### src/rtl/pipe_scroller.sv
`default_nettype none
// ============================================================================
// Module      : pipe_scroller
// Description : Spawns and scrolls the single active pipe, drives its edge
//               coordinates to the collision checker and keeps a two-digit
//               BCD score. Follows the checker's Initial/Lose state.
// Revision    : 1.0 - initial release
// ============================================================================
module pipe_scroller #(
  parameter int          SCREEN_W = 640,
  parameter int          PIPE_W   = 60,
  parameter int          SPEED    = 2,
  parameter int          GAP_MIN  = 60,
  parameter int          GAP_H    = 120,
  parameter logic [15:0] SEED     = 16'hACE1
) (
  input  logic       Clk,
  input  logic       reset_n,
  input  logic       Start,
  input  logic       Tick,
  input  logic       Lose,
  input  logic       Initial,
  input  logic [9:0] Bird_X_L,
  output logic [9:0] X_Edge_Left,
  output logic [9:0] X_Edge_Right,
  output logic [9:0] Y_Edge_Top,
  output logic [9:0] Y_Edge_Bottom,
  output logic [7:0] Score,
  output logic       Score_Pulse,
  output logic       Pipe_Active
);

  localparam logic [9:0] c_SPAWN_X = 10'(SCREEN_W + PIPE_W);
  localparam logic [9:0] c_PIPE_W  = 10'(PIPE_W);
  localparam logic [9:0] c_SPEED   = 10'(SPEED);
  localparam logic [9:0] c_GAP_MIN = 10'(GAP_MIN);
  localparam logic [9:0] c_GAP_H   = 10'(GAP_H);

  typedef enum logic [2:0] {
    S_IDLE   = 3'b001,
    S_RUN    = 3'b010,
    S_FREEZE = 3'b100
  } state_t;

  state_t      r_state;
  logic [9:0]  r_xr;
  logic [9:0]  r_top;
  logic        r_passed;
  logic [15:0] r_lfsr;
  logic [7:0]  r_score;
  logic        r_pulse;

  logic        w_lfsr_fb;
  logic [9:0]  w_spawn_top;
  logic [7:0]  w_score_inc;
  logic        w_score_hit;

  // Taps 16,14,13,11 of the Fibonacci LFSR, shifting toward the MSB
  assign w_lfsr_fb   = r_lfsr[15] ^ r_lfsr[13] ^ r_lfsr[12] ^ r_lfsr[10];
  assign w_spawn_top = c_GAP_MIN + {2'b00, r_lfsr[7:0]};
  // The point is taken from the registered edge, one edge after it crosses
  assign w_score_hit = !r_passed && (r_xr < Bird_X_L);

  // Two-digit BCD increment with 99 wrapping to 00
  always_comb begin
    w_score_inc = r_score;
    if (r_score[3:0] == 4'd9) begin
      w_score_inc[3:0] = 4'd0;
      w_score_inc[7:4] = (r_score[7:4] == 4'd9) ? 4'd0 : r_score[7:4] + 4'd1;
    end else begin
      w_score_inc[3:0] = r_score[3:0] + 4'd1;
    end
  end

  // Free-running random source for the gap position, advances every cycle
  always_ff @(posedge Clk or negedge reset_n) begin
    if (!reset_n) begin
      r_lfsr <= SEED;
    end else begin
      r_lfsr <= {r_lfsr[14:0], w_lfsr_fb};
    end
  end

  // Game state machine: pipe position, gap, pass flag and score
  always_ff @(posedge Clk or negedge reset_n) begin
    if (!reset_n) begin
      r_state  <= S_IDLE;
      r_xr     <= c_SPAWN_X;
      r_top    <= c_GAP_MIN;
      r_passed <= 1'b0;
      r_score  <= 8'h00;
      r_pulse  <= 1'b0;
    end else begin
      r_pulse <= 1'b0;
      case (r_state)
        S_IDLE: begin
          if (Start) begin
            r_score  <= 8'h00;
            r_xr     <= c_SPAWN_X;
            r_top    <= w_spawn_top;
            r_passed <= 1'b0;
            r_state  <= S_RUN;
          end
        end
        S_RUN: begin
          if (Initial) begin
            r_xr    <= c_SPAWN_X;
            r_state <= S_IDLE;
          end else if (Lose) begin
            // Losing freezes the pipe exactly where it is, even on a Tick
            r_state <= S_FREEZE;
          end else begin
            if (w_score_hit) begin
              r_passed <= 1'b1;
              r_score  <= w_score_inc;
              r_pulse  <= 1'b1;
            end
            if (Tick) begin
              if (r_xr <= c_SPEED) begin
                // Respawn clears the pass flag, overriding a same-cycle hit
                r_xr     <= c_SPAWN_X;
                r_top    <= w_spawn_top;
                r_passed <= 1'b0;
              end else begin
                r_xr <= r_xr - c_SPEED;
              end
            end
          end
        end
        S_FREEZE: begin
          if (Initial) begin
            r_xr    <= c_SPAWN_X;
            r_state <= S_IDLE;
          end
        end
        default: begin
          r_state <= S_IDLE;
          r_xr    <= c_SPAWN_X;
        end
      endcase
    end
  end

  assign X_Edge_Right  = r_xr;
  assign X_Edge_Left   = (r_xr >= c_PIPE_W) ? (r_xr - c_PIPE_W) : 10'd0;
  assign Y_Edge_Top    = r_top;
  assign Y_Edge_Bottom = r_top + c_GAP_H;
  assign Score         = r_score;
  assign Score_Pulse   = r_pulse;
  assign Pipe_Active   = (r_state == S_RUN);

endmodule
`default_nettype wire

### config.mk
export PLATFORM = ihp-sg13g2
export DESIGN_NAME = pipe_scroller
export DESIGN_NICKNAME = d
export VERILOG_FILES = /design/src/rtl/pipe_scroller.sv
export SDC_FILE = /design/constraint.sdc
export NUM_CORES = 1
export LEC_CHECK = 0
export BUFFER_PORTS_ARGS = -buffer_cell sg13g2_buf_1
export CAP_MARGIN = 20
export CELL_PAD_IN_SITES_DETAIL_PLACEMENT = 1
export CELL_PAD_IN_SITES_GLOBAL_PLACEMENT = 1
export CORE_MARGIN = 20
export CORE_UTILIZATION = 41
export DETAILED_ROUTE_END_ITERATION = 12
export GPL_TIMING_DRIVEN = 0
export HOLD_SLACK_MARGIN = 0.1
export MAX_ROUTING_LAYER = Metal4
export PLACE_DENSITY_LB_ADDON = 0.15
export RECOVER_POWER = 100
export SYNTH_ARGS = -nofsm -noshare
export SYNTH_HDL_FRONTEND = slang
export SYNTH_SLANG_ARGS = --single-unit
### constraint.sdc
create_clock -name Clk -period 1.64 [get_ports Clk]
set_clock_uncertainty 0.2 [all_clocks]
set_input_delay 0.082 -clock Clk [delete_from_list [all_inputs] [get_ports Clk]]
set_output_delay 0.082 -clock Clk [all_outputs]
set_load 0.01 [all_outputs]
# Yosys cells after proc, flatten, opt, wreduce, memory -nomap -nowiden
# Index checks and enable logic that the tools add are counted.
[classes]
add_sub_neg = 6
magnitude_cmp = 3
n_reduce_logical = 9
bitwise_logic = 3
mux = 38
eq_ne = 16
[ops]
columns = ["op", "n"]
rows = [
  ["$mux W10", 12],
  ["$mux W8", 4],
  ["$pmux W10 S3", 1],
  ["$pmux W10 S2", 1],
  ["$pmux W8 S2", 1],
  ["$mux W3", 4],
  ["$mux W4", 3],
  ["$reduce_and A6 Y1", 2],
  ["$add A10 B7 Y10 const B", 1],
  ["$ge A10 B6 Y1 const B", 1],
  ["$le A10 B2 Y1 const B", 1],
  ["$lt A10 B10 Y1", 1],
  ["$mux W1", 10],
  ["$ne A2 B2 Y1 const B", 5],
  ["$sub A10 B2 Y10 const B", 1],
  ["$sub A10 B6 Y10 const B", 1],
  ["$add A6 B8 Y9 const A", 1],
  ["$ne A3 B3 Y1 const B", 3],
  ["$pmux W3 S3", 1],
  ["$add A4 B1 Y4 const B", 2],
  ["$eq A4 B4 Y1 const B", 2],
  ["$reduce_and A4 Y1", 2],
  ["$ne A2 B1 Y1 const B", 3],
  ["$reduce_and A5 Y1", 1],
  ["9 further kinds", 11],
]
[word_totals]
elab_cells = 83
in_bits = 16
output_inout_bits = 50
ff_bits = 49

# Longest topological paths before layout
# Gate-level depths: netlist (run 1).
[depth]
depth_word = 8
ltp_mapped = 9
depth_no_buf = 7

# Worst setup path before layout (run 1)
# No wires, ideal clock.
[synth_path]
path_type = "reg2reg"
from = "reg r_xr[8] (netlist: X_Edge_Right[8])"
to = "reg r_top[8] (netlist: Y_Edge_Top[8])"
path_buffers = 1
path_slack_ns = 0.238
setup_time_ns = 0.123
stages_incl_launch_ff = 7
arrival_ns = 1.079
synth_period_minus_slack_ns = 1.402
required_ns = 1.317
cell_sequence = "dfrbpq_1 -> nand3b_1 -> nor4_2 -> nand2b_2 -> a22oi_1 -> buf_8 -> mux2_2"
[synth_via]
elab_chain_len = 3
[synth_rtl]
columns = ["element", "line_no", "rtl"]
rows = [
  ["from (decl)", "46", "logic [9:0] r_xr;"],
  ["from (signal assigned)", "88", "r_xr <= c_SPAWN_X;"],
  ["from (signal assigned)", "99", "r_xr <= c_SPAWN_X;"],
  ["from (signal assigned)", "107", "r_xr <= c_SPAWN_X;"],
  ["$le A10 B2 Y1", "119", "if (r_xr <= c_SPEED) begin"],
  ["$ne A2 B1 Y1 (no source line)", "-", ""],
  ["$reduce_and A6 Y1 (no source line)", "-", ""],
  ["to (signal assigned)", "89", "r_top <= c_GAP_MIN;"],
  ["to (signal assigned)", "100", "r_top <= w_spawn_top;"],
  ["to (signal assigned)", "122", "r_top <= w_spawn_top;"],
  ["to (decl)", "47", "logic [9:0] r_top;"],
]
# No other way between the ends.
# A chain may end at the register's enable or synchronous reset.

# Final worst setup path (run 1)
[layout_path]
from = "reg r_xr[8] (netlist: X_Edge_Right[8])"
to = "reg r_score[6] (netlist: Score[6])"
[layout_via]
elab_chain_len = 4
[layout_rtl]
columns = ["element", "line_no", "rtl"]
rows = [
  ["$lt A10 B10 Y1", "62", "assign w_score_hit = !r_passed && (r_xr < Bird_X_L);"],
  ["$logic_and A1 B1 Y1", "62", ""],
  ["$ne A2 B1 Y1 (no source line)", "-", ""],
  ["$reduce_and A6 Y1 (no source line)", "-", ""],
  ["to (signal assigned)", "115", "r_score <= w_score_inc;"],
  ["to (decl)", "50", "logic [7:0] r_score;"],
]
# No other way between the ends.

==> impl_metrics.toml, run 1 <==
[placement]
dpl_worst_slack_ps = -381.2
dpl-instance-area_sq_um = 5336
hpwl_um = 8153
place_inst = 381
portBuffers = 62
gp_congestion = 0.6619

[floorplan]
core.rowCount = 27
initial_core_util_pct = 43.46
core_sq_um = 10920
die_y_um = 147.6
die-area_sq_um = 21790
ioPinCount = 66
die_x_um = 147.6
n_tap_cell = 0

[synth]
netlist_area_sq_um = 4748
seq_area_frac_synth_pct = 48.49
yosysUniqueCellTypes = 38
synth-simple-area-share_pct = 22.70
yosysWarnings = 1
synth_ff_type = "dfrbpq_1"
ys_ff_latch = 47
syn_avg_cell_area_sq_um = 15.83
postSynthCellCount = 300
synth-xor-area-share_pct = 4.586
synth_compound_area_share_pct = 14.02
synth_comb_area_leader = "simple AND/OR/NAND/NOR gates"
synthMuxAreaShare_pct = 2.064

[setup_path]
r2r_slack_ps = 60
crit_family = "buffers and inverters"
rr_endpoint = "Score[6]$_DFFE_PN0P_"
worst_ep_arrival_time_ps = 1460
r2r_start = "X_Edge_Right[8]$_DFFE_PN0P_"
worstSetupEndpointType = "register"
crit_chain = "buf_8 -> nand2b_2 -> o21ai_1 -> buf_1 -> nand2_1 -> a22oi_1 -> buf_2 -> buf_8 -> o21ai_1 -> buf_2 -> a22oi_1"
r2r_cells = 11
path_buf_inv = 5
worstPathMaxFanout = 8
crit_slowest_cell = "dfrbpq_2"
cpPeakStageDelay_ps = 200
critPathLaunchType = "register"
crit_required_ps = 1530
cp-startpoint = "X_Edge_Right[8]$_DFFE_PN0P_"
crit_type = "reg -> reg"

[sta]
drv_fanout = 0
worst_slew_pin_slew_ps = 295.7
fmax_mhz = 633.9
rsz0062_at_grt = "yes"
finalSetupViolations = 0
min_period_ps = 1578
whs_ps = 123.2
setup_ws_ps = 62.47
relSlewSlack_pct = 88.21
hold_violations = 0
post-route-period-util_pct = 96.19
drv_slew = 0

[finish]
drive_gt1_share_pct = 12.98
stdcell_count = 439
fin_area_sq_um = 6191
num_antenna_cells = 0
final_nets = 456
final_util_pct = 56.67
area_growth_pct = 30.38

[clocking]
ctsLongestPathBuffers = 2
clk_pin_slew_ps = 40
cts_buffers = 9
insertion_delay_ps = 230
cts-root-buf = "buf_4"
cts_tree = "done"
cts-htree-levels = 3
cts.sinks = 47

[grt]
grt_max_degree = 9
grt_pass1_vias = 2649
overflow = 0
grt_pass1_wl_um = 17400
grt.total_usage_pct = 9.820
antenna_found_initial = 0

[hold_path]
holdCritStartpoint = "Y_Edge_Top[2]$_DFFE_PN1P_"
hold_class = "reg -> reg"
min_to = "Y_Edge_Top[2]$_DFFE_PN1P_"
hold_depth = 2

[drt]
dr.first_iter.drc_count = 144
vias = 2467
firstDrtPassIters = 4
viasPerCell = 5.620
drt_wl_total_um = 10910
ant_nets = 0
post-route-drc-count = 0
wl_per_cell_um = 24.86

[run]
max_cap_violations = 0

[run_status]
outcome = "finished clean"

[power_and_ir_drop]
ir_worst_vdd_mv = 6.364
p_leak_nw = 285.1
power_density_nw_per_um2 = 495.1
[worst max path at each step]
stage | endpoint | slack, ps | cells after the start
6_report | Score[6]$_DFFE_PN0P_ | 60 | 11
5_1_grt | Score[6]$_DFFE_PN0P_ | -70 | 11
4_1_cts | Y_Edge_Top[2]$_DFFE_PN1P_ | 4 | 11
3_5_place_dp | Y_Edge_Top[2]$_DFFE_PN1P_ | -380 | 11
3_3_place_gp | r_lfsr[15]$_DFF_PN1_ | -50 | 1
2_1_floorplan | Y_Edge_Top[8]$_DFFE_PN0P_ | 240 | 6
[registers in the layout, indices dropped and copies added (netlist names)]
| name | flops |
|---|---|
| r_state | 3 |
| r_lfsr | 16 |
| Score | 8 |
| Score_Pulse | 1 |
| r_passed | 1 |
| X_Edge_Right | 9 |
| Y_Edge_Top | 9 |
[cell families after synthesis]
logic type	count (synthesis)
buffers and inverters	45
other	1
AOI/OAI and AO/OA	67
xor gates and xnor gates	15
DFF	47
muxes	5
and+or+nand+nor	120
[report_power, final]
part	internal, W	switching (W)	total [W]
Clock	0.000204	0.000243	0.000447
Sequential	0.00171	0.0000832	0.00179
Combinational	0.000398	0.000425	0.000823
[layout make-up]
type	instances	area [sq um]
Sequential cell	47	2312
Buffer	14	206.8
Inverter	30	163.3
Clock inverter	1	5.443
Multi-Input combinational cell	207	2101
Tie cell	3	21.77
Fill cell	777	4734
Clock buffer	9	130.6
Timing Repair Buffer	128	1250
[cell usage in the layout, fill, tap and decap left out, types with 4 or more instances in the layout]
cell type and n:
buf_2 6, nand2_2 5, dlygate4sd3_1 20, nor2_1 24, o21ai_1 36, a21o_1 8
nor3_1 9, a22oi_1 10, a21oi_1 9, and2_1 6, dfrbpq_1 42, nand2_1 26
buf_8 12, or2_1 7, inv_1 31, nor2b_1 5, mux2_2 4, xor2_1 6
nand2b_1 8, xnor2_1 9, buf_1 103, nor4_1 4, dfrbpq_2 5, buf_4 9
[routing by layer]
| metal | GRT usage (%) | up-vias | wire (um) |
|---|---|---|---|
| Metal1 | - | 1305 | - |
| Metal4 | 0 | 0 | 195 |
| Metal5 | - | - | 0 |
| Metal3 | 10.46 | 30 | 4623 |
| Metal2 | 18.80 | 1132 | 6094 |
[stage by stage]
step	total power (W)	TNS, ps
5_1_grt	0.003219	-206.8
6_report	0.003065	0
4_1_cts	0.003054	0
3_3_place_gp	0.002516	-1878
2_1_floorplan	0.002258	0
3_5_place_dp	0.002563	-5510
[worst register-to-register path, stage delays in order (launching register included)]
cell	delay (ps)
dfrbpq_2	200
buf_8	80
nand2b_2	60
o21ai_1	160
buf_1	110
nand2_1	50
a22oi_1	110
buf_2	120
buf_8	90
o21ai_1	70
buf_2	100
a22oi_1	100
[what timing repair did]
item                                    CTS  global route
pin swaps                                12            16
setup buffers                            20            14
resized for setup                        18            23
endpoints found under the setup margin   26            30
hold buffers                             20             0
hold endpoints to repair                 22             0
cloned                                    0             0
[Yosys cell counts, drive strengths merged, types with 3 or more instances]
library cell | number | share of area (%)
nand2b | 11 | 2.2
nor4 | 5 | 1.4
a22oi | 10 | 2.3
nand3 | 3 | 0.57
nand3b | 3 | 0.80
o21ai | 36 | 6.9
or2 | 9 | 1.8
and2 | 7 | 1.3
nand2 | 31 | 5.0
nor2 | 26 | 4.1
a21oi | 12 | 2.4
and3 | 3 | 0.80
a21o | 8 | 2.1
xor2 | 6 | 1.8
dfrbpq | 47 | 48
nor2b | 6 | 1.2
or3 | 3 | 0.80
inv | 30 | 3.4
xnor2 | 9 | 2.8
mux2 | 5 | 2.1
buf | 15 | 4.5
nor3 | 10 | 1.9
No activity file was read; power rests on OpenSTA's default activity.
==> run 2: changes to the inputs <==
--- a/config.mk
+++ b/config.mk
@@ -9,7 +9,7 @@
 export CAP_MARGIN = 20
 export CELL_PAD_IN_SITES_DETAIL_PLACEMENT = 1
 export CELL_PAD_IN_SITES_GLOBAL_PLACEMENT = 1
-export CORE_MARGIN = 20
+export CORE_MARGIN = 22
 export CORE_UTILIZATION = 41
 export DETAILED_ROUTE_END_ITERATION = 12
 export GPL_TIMING_DRIVEN = 0
==> constraint.sdc (replaced) <==
create_clock -name Clk -period 1.55 [get_ports Clk]
set_clock_uncertainty 0.2 [all_clocks]
set_input_delay 0.0775 -clock Clk [delete_from_list [all_inputs] [get_ports Clk]]
set_output_delay 0.0775 -clock Clk [all_outputs]
set_load 0.01 [all_outputs]
==> run 2 against run 1 <==
  * The run now ends with setup timing unresolved
  * Clock power increased by 7.4%
  * Total power increased by 7.5%
  * Non-clock buffer count increased by 1
  * Core utilization decreased by 1.6 points
  * Setup slack got worse by 120 ps
  * Sequential share of layout area decreased by 0.50 points
  * Sequential power increased by 6%
  * First-iteration DRC count decreased by 28%
  * Critical endpoint is now Score[7]$_DFFE_PN0P_
  * Highest routed layer unchanged
==> impl_metrics.toml, run 2 (synthesized netlist as in run 1, its figures left out) <==
[grt]
grt.total_usage_pct = 9.434
grt_pass1_vias = 2643
grt_max_degree = 9
overflow = 0
antenna_found_initial = 0
grt_pass1_wl_um = 17830

[sta]
setup_ws_ps = -62.50
drv_fanout = 0
post-route-period-util_pct = 104.0
fmax_mhz = 620.2
worst_slew_pin_slew_ps = 283.1
hold_violations = 0
rsz0062_at_grt = "yes"
drv_slew = 0
relSlewSlack_pct = 88.71
finalSetupViolations = 13
min_period_ps = 1613

[clocking]
cts_buffers = 9
cts-htree-levels = 3
cts.sinks = 47
ctsLongestPathBuffers = 2
insertion_delay_ps = 230
cts-root-buf = "buf_4"
clk_pin_slew_ps = 50
cts_tree = "done"

[finish]
drive_gt1_share_pct = 13.18
num_antenna_cells = 0
final_nets = 457
final_cell_mix = "buf_1 (105), dfrbpq_1 (44), o21ai_1 (36)"
area_growth_pct = 31.94
largest_register_ffs = 16
fillerInstances = 783
fin_area_sq_um = 6265
stdcell_count = 440
regMostFlops = "r_lfsr"
final_common_cell = "buf_1"

[power_and_ir_drop]
comb_power_share_pct = 27.8
netSwitchingPower_w = 0.0008208
intPower_w = 0.002475
power_density_nw_per_um2 = 526.0
p_leak_nw = 316.9
ir_worst_vdd_mv = 7.681
swShare_pct = 24.90
clock_power_share_pct = 14.6
seq_power_share_pct = 57.7

[drt]
wl_per_cell_um = 26.05
wl_metal2_um = 6676
vias = 2451
firstDrtPassIters = 4
metal3_wirelength_um = 4682
drt_wl_total_um = 11460
route.metal4.wl_um = 102
post-route-drc-count = 0
ant_nets = 0
dr.first_iter.drc_count = 103
viasPerCell = 5.570

[floorplan]
initial_core_util_pct = 41.73
ioPinCount = 66
die_x_um = 151.6
core_sq_um = 11380
die_y_um = 151.6
n_tap_cell = 0
core.rowCount = 28
die-area_sq_um = 22990

[placement]
hpwl_um = 8321
dpl-instance-area_sq_um = 5336
gp_congestion = 0.6457
place_inst = 381
portBuffers = 62

[setup_path]
crit_slowest_cell = "dfrbpq_1"
cp_common_cell = "buf_8"
crit_type = "reg -> reg"
worstPathMaxFanout = 8
path_buf_inv = 3
worst_ep_arrival_time_ps = 1520
worstSetupEndpointType = "register"
crit_required_ps = 1460
cpPeakStageDelay_ps = 220
critPathLaunchType = "register"
crit_chain = "buf_8 -> nand2b_1 -> a21oi_2 -> o21ai_1 -> a22oi_1 -> buf_2 -> buf_8 -> nor4_1 -> a21o_1"
crit_family = "compound AO/OA/AOI/OAI gates"

[run_status]
failed_checks = "setup timing"
outcome = "finished, violations left"

[hold_path]
hold_class = "reg -> reg"

[run]
max_cap_violations = 0
[run 2: path summary, 6_finish.rpt]
check / endpoint / slack [ps] / start / cells after the start
worst max-delay path: Score[7]$_DFFE_PN0P_ / -60 / X_Edge_Right[6]$_DFFE_PN0P_ / 9
worst max register to register: Score[7]$_DFFE_PN0P_ / -60 / X_Edge_Right[6]$_DFFE_PN0P_ / 9
worst min-delay path: X_Edge_Right[7]$_DFFE_PN1P_ / 120 / X_Edge_Right[7]$_DFFE_PN1P_ / 1
min in group asynchronous: r_state[0]$_DFFE_PN1P_ / 180 / reset_n / 3
worst min register to register: X_Edge_Right[7]$_DFFE_PN1P_ / 120 / X_Edge_Right[7]$_DFFE_PN1P_ / 1
max in group asynchronous: r_lfsr[6]$_DFF_PN1_ / 640 / reset_n / 4
[run 2: per-layer routing]
metal | vias to the layer above | share of wire (%) | GRT usage, %
Metal5 | - | 0 | -
Metal2 | 1119 | 58 | 18.49
Metal3 | 15 | 41 | 9.718
Metal4 | 0 | 0.89 | 0
Metal1 | 1317 | - | -
[run 2: power by group through the flow]
stage | Combinational, W | Sequential, W | Clock [W]
global route | 0.00100 | 0.00192 | 0.000542
global placement | 0.000750 | 0.00192 | 0
detailed placement | 0.000792 | 0.00192 | 0
CTS | 0.000889 | 0.00190 | 0.000498
floorplan | 0.000469 | 0.00192 | 0
finish | 0.000915 | 0.00190 | 0.000480
[run 2: layout make-up]
| class | count | area (sq um) | area share, % |
|---|---|---|---|
| multi-input cells | 207 | 2137 | 34.12 |
| inverters | 30 | 163.3 | 2.606 |
| repair buffers | 132 | 1346 | 21.49 |
| plain buffers | 11 | 152.4 | 2.433 |
| clock inverters | 1 | 5.443 | 0.08688 |
| clock buffers | 9 | 130.6 | 2.085 |
| flip-flops and latches | 47 | 2308 | 36.84 |
| tie cells | 3 | 21.77 | 0.3475 |
[run 2: what timing repair did]
item | in CTS | in global routing
setup buffers | 27 | 10
pin swaps | 17 | 18
gates resized for setup | 33 | 19
hold endpoints to repair | 22 | 0
endpoints found under the setup margin | 37 | 33
hold buffers | 20 | 0
[run 2: stage by stage]
| step | power [W] | utilization, % | setup WS, ps | setup TNS, ps | hold WS [ps] |
|---|---|---|---|---|---|
| detailed placement | 0.002713 | 46.89 | -498.4 | -7902 | -2.349 |
| CTS | 0.003288 | 53.84 | -44.85 | -258.4 | 122.5 |
| global placement | 0.002667 | 45.81 | -149.1 | -7431 | -7.424 |
| finish | 0.003296 | 55.05 | -62.50 | -212.9 | 115.3 |
| global route | 0.003464 | 55.05 | -133.2 | -2120 | 136.7 |
| floorplan | 0.002389 | - | 147.8 | 0 | -25.49 |
==> run 3: changes to the inputs <==
--- a/config.mk
+++ b/config.mk
@@ -8,9 +8,9 @@
 export BUFFER_PORTS_ARGS = -buffer_cell sg13g2_buf_1
 export CAP_MARGIN = 20
 export CELL_PAD_IN_SITES_DETAIL_PLACEMENT = 1
-export CELL_PAD_IN_SITES_GLOBAL_PLACEMENT = 1
+export CELL_PAD_IN_SITES_GLOBAL_PLACEMENT = 2
 export CORE_MARGIN = 22
-export CORE_UTILIZATION = 41
+export CORE_UTILIZATION = 35
 export DETAILED_ROUTE_END_ITERATION = 12
 export GPL_TIMING_DRIVEN = 0
 export HOLD_SLACK_MARGIN = 0.1
==> run 3 against run 2 <==
  * Combinational power up 0.9%
  * Critical path type unchanged
  * Total power is 0.41% higher
  * Clock power increased by 1%
  * Non-clock buffer count grew 9
  * Sequential cell count stayed put
  * Critical path depth is the same
  * Sequential power about the same
  * The flow now finishes without violations
  * Die area grew 12%
  * Core utilization shrank 7.0 points
  * Register-to-register slack better by 80 ps
  * Clock-buffer cell count stayed put
  * Final cell count rose by 2.0%
==> impl_metrics.toml, run 3 (synthesized netlist as in run 1, its figures left out) <==
[run_status]
outcome = "finished clean"

[finish]
area_growth_pct = 33.24
final_common_cell = "buf_1"
final_cell_mix = "buf_1 (110), dfrbpq_1 (39), o21ai_1 (36)"
num_antenna_cells = 0
regMostFlops = "r_lfsr"
drive_gt1_share_pct = 14.92
final_nets = 466
largest_register_ffs = 16

[setup_path]
cp-startpoint = "X_Edge_Right[6]$_DFFE_PN0P_"
cpPeakStageDelay_ps = 220
worstPathMaxFanout = 6
rr_endpoint = "Y_Edge_Top[8]$_DFFE_PN0P_"
crit_slowest_cell = "dfrbpq_1"
worst_ep_arrival_time_ps = 1450
r2r_slack_ps = 10
critPathLaunchType = "register"
endpoint = "Y_Edge_Top[8]$_DFFE_PN0P_"
r2r_start = "X_Edge_Right[6]$_DFFE_PN0P_"
cp.depth = 9
crit_required_ps = 1460
r2r_cells = 9
crit_type = "reg -> reg"
crit_family = "buffers and inverters"
path_buf_inv = 5
crit_chain = "buf_8 -> buf_2 -> nor4_2 -> buf_2 -> nand2b_2 -> a22oi_1 -> buf_8 -> buf_16 -> mux2_2"
worstSetupEndpointType = "register"

[power_and_ir_drop]
power_w = 0.003309
power_density_nw_per_um2 = 523.0
intPower_w = 0.002488
clock_power_share_pct = 14.7
swShare_pct = 24.80
seq_power_share_pct = 57.4
comb_power_share_pct = 27.9
p_leak_nw = 419.5
ir_worst_vdd_mv = 8.753
netSwitchingPower_w = 0.0008206

[grt]
grt_pass1_wl_um = 18190
antenna_found_initial = 0
overflow = 0
grt_pass1_vias = 2666
grt.total_usage_pct = 8.692
grt_max_degree = 9

[floorplan]
core.rowCount = 30
die-area_sq_um = 25750
ioPinCount = 66
die_y_um = 160.5
n_tap_cell = 0
die_x_um = 160.5
core_sq_um = 13170
initial_core_util_pct = 36.05

[clocking]
cts_buffers = 9
clk_pin_slew_ps = 50
cts.sinks = 47
ctsLongestPathBuffers = 2
cts-htree-levels = 3
insertion_delay_ps = 240
cts_tree = "done"
cts-root-buf = "buf_4"

[sta]
rsz0062_at_grt = "yes"
setup_ws_ps = 14.23
whs_ps = 113.9
min_period_ps = 1536
relSlewSlack_pct = 88.19
post-route-period-util_pct = 99.08
worst_slew_pin_slew_ps = 296.2
drv_fanout = 0
hold_violations = 0
finalSetupViolations = 0
fmax_mhz = 651.1
drv_slew = 0

[placement]
hpwl_um = 8256
gp_congestion = 0.6429
dpl_worst_slack_ps = -496.7
portBuffers = 62

[drt]
metal3_wirelength_um = 4862
dr.first_iter.drc_count = 89
route.metal4.wl_um = 115
wl_metal2_um = 6635
post-route-drc-count = 0
wl_per_cell_um = 25.86
viasPerCell = 5.530
drt_wl_total_um = 11610
firstDrtPassIters = 4
vias = 2483
ant_nets = 0

[hold_path]
hold_class = "reg -> reg"
hold_depth = 2

[run]
max_cap_violations = 0
run 3: changes by cell type in the layout (fill, tap and decap cells not counted), sizes merged:
cell and change:
buf +8, dlygate4sd3 +1
run 3: worst register-to-register path: stages (launching register included):
cell and delay, ps:
dfrbpq_1 220, buf_8 100, buf_2 80, nor4_2 150, buf_2 120, nand2b_2 50
a22oi_1 120, buf_8 130, buf_16 70, mux2_2 170
run 3: how the worst min path moves through the flow:
stage | startpoint | to | slack (ps)
final | X_Edge_Right[3]$_DFFE_PN1P_ | X_Edge_Right[3]$_DFFE_PN1P_ | 110
after global routing | X_Edge_Right[3]$_DFFE_PN1P_ | X_Edge_Right[3]$_DFFE_PN1P_ | 140
after CTS | Y_Edge_Top[2]$_DFFE_PN1P_ | Y_Edge_Top[2]$_DFFE_PN1P_ | 130
after detailed placement | r_lfsr[8]$_DFF_PN0_ | r_lfsr[9]$_DFF_PN0_ | -8
after global placement | r_lfsr[8]$_DFF_PN0_ | r_lfsr[9]$_DFF_PN0_ | -7
after floorplan | reset_n | Score[0]$_DFFE_PN0P_ | -30
run 3: stage by stage:
step                TNS [ps]  area [sq um]  instances  utilization [%]
floorplan                  0          4763        302                -
global placement       -9424          5213        364            39.57
detailed placement     -8162          5336        381            40.51
CTS                        0          6120        435            46.46
global route          -718.8          6327        449            48.03
finish                     0          6327        449            48.03
run 3: power groups by stage:
stage	Sequential (W)	Clock, W	Combinational, W
6_report	0.00190	0.000487	0.000923
5_1_grt	0.00191	0.000549	0.00103
4_1_cts	0.00190	0.000498	0.000882
3_5_place_dp	0.00192	0	0.000798
3_3_place_gp	0.00192	0	0.000758
2_1_floorplan	0.00192	0	0.000469
run 3: metal layers:
| metal | part of all wire (%) | vias to the layer above | global-route usage (%) |
|---|---|---|---|
| Metal5 | 0 | - | - |
| Metal3 | 42 | 30 | 9.259 |
| Metal1 | - | 1332 | - |
| Metal4 | 0.99 | 0 | 0 |
| Metal2 | 57 | 1121 | 16.64 |
run 3: repair_timing:
item / in CTS / in global routing
endpoints found under the hold margin: 23 / 0
pin swaps: 14 / 17
endpoints found under the setup margin: 37 / 31
setup buffers: 28 / 23
gates resized for setup: 33 / 26
hold buffers: 21 / 0
run 3: area by class of cell:
| type | instances | area (sq um) |
|---|---|---|
| Buffer | 11 | 154.2 |
| Clock buffer | 9 | 130.6 |
| Clock inverter | 1 | 5.443 |
| Fill cell | 948 | 6846 |
| Inverter | 30 | 163.3 |
| Multi-Input combinational cell | 207 | 2132 |
| Sequential cell | 47 | 2317 |
| Tie cell | 3 | 21.77 |
| Timing Repair Buffer | 141 | 1403 |
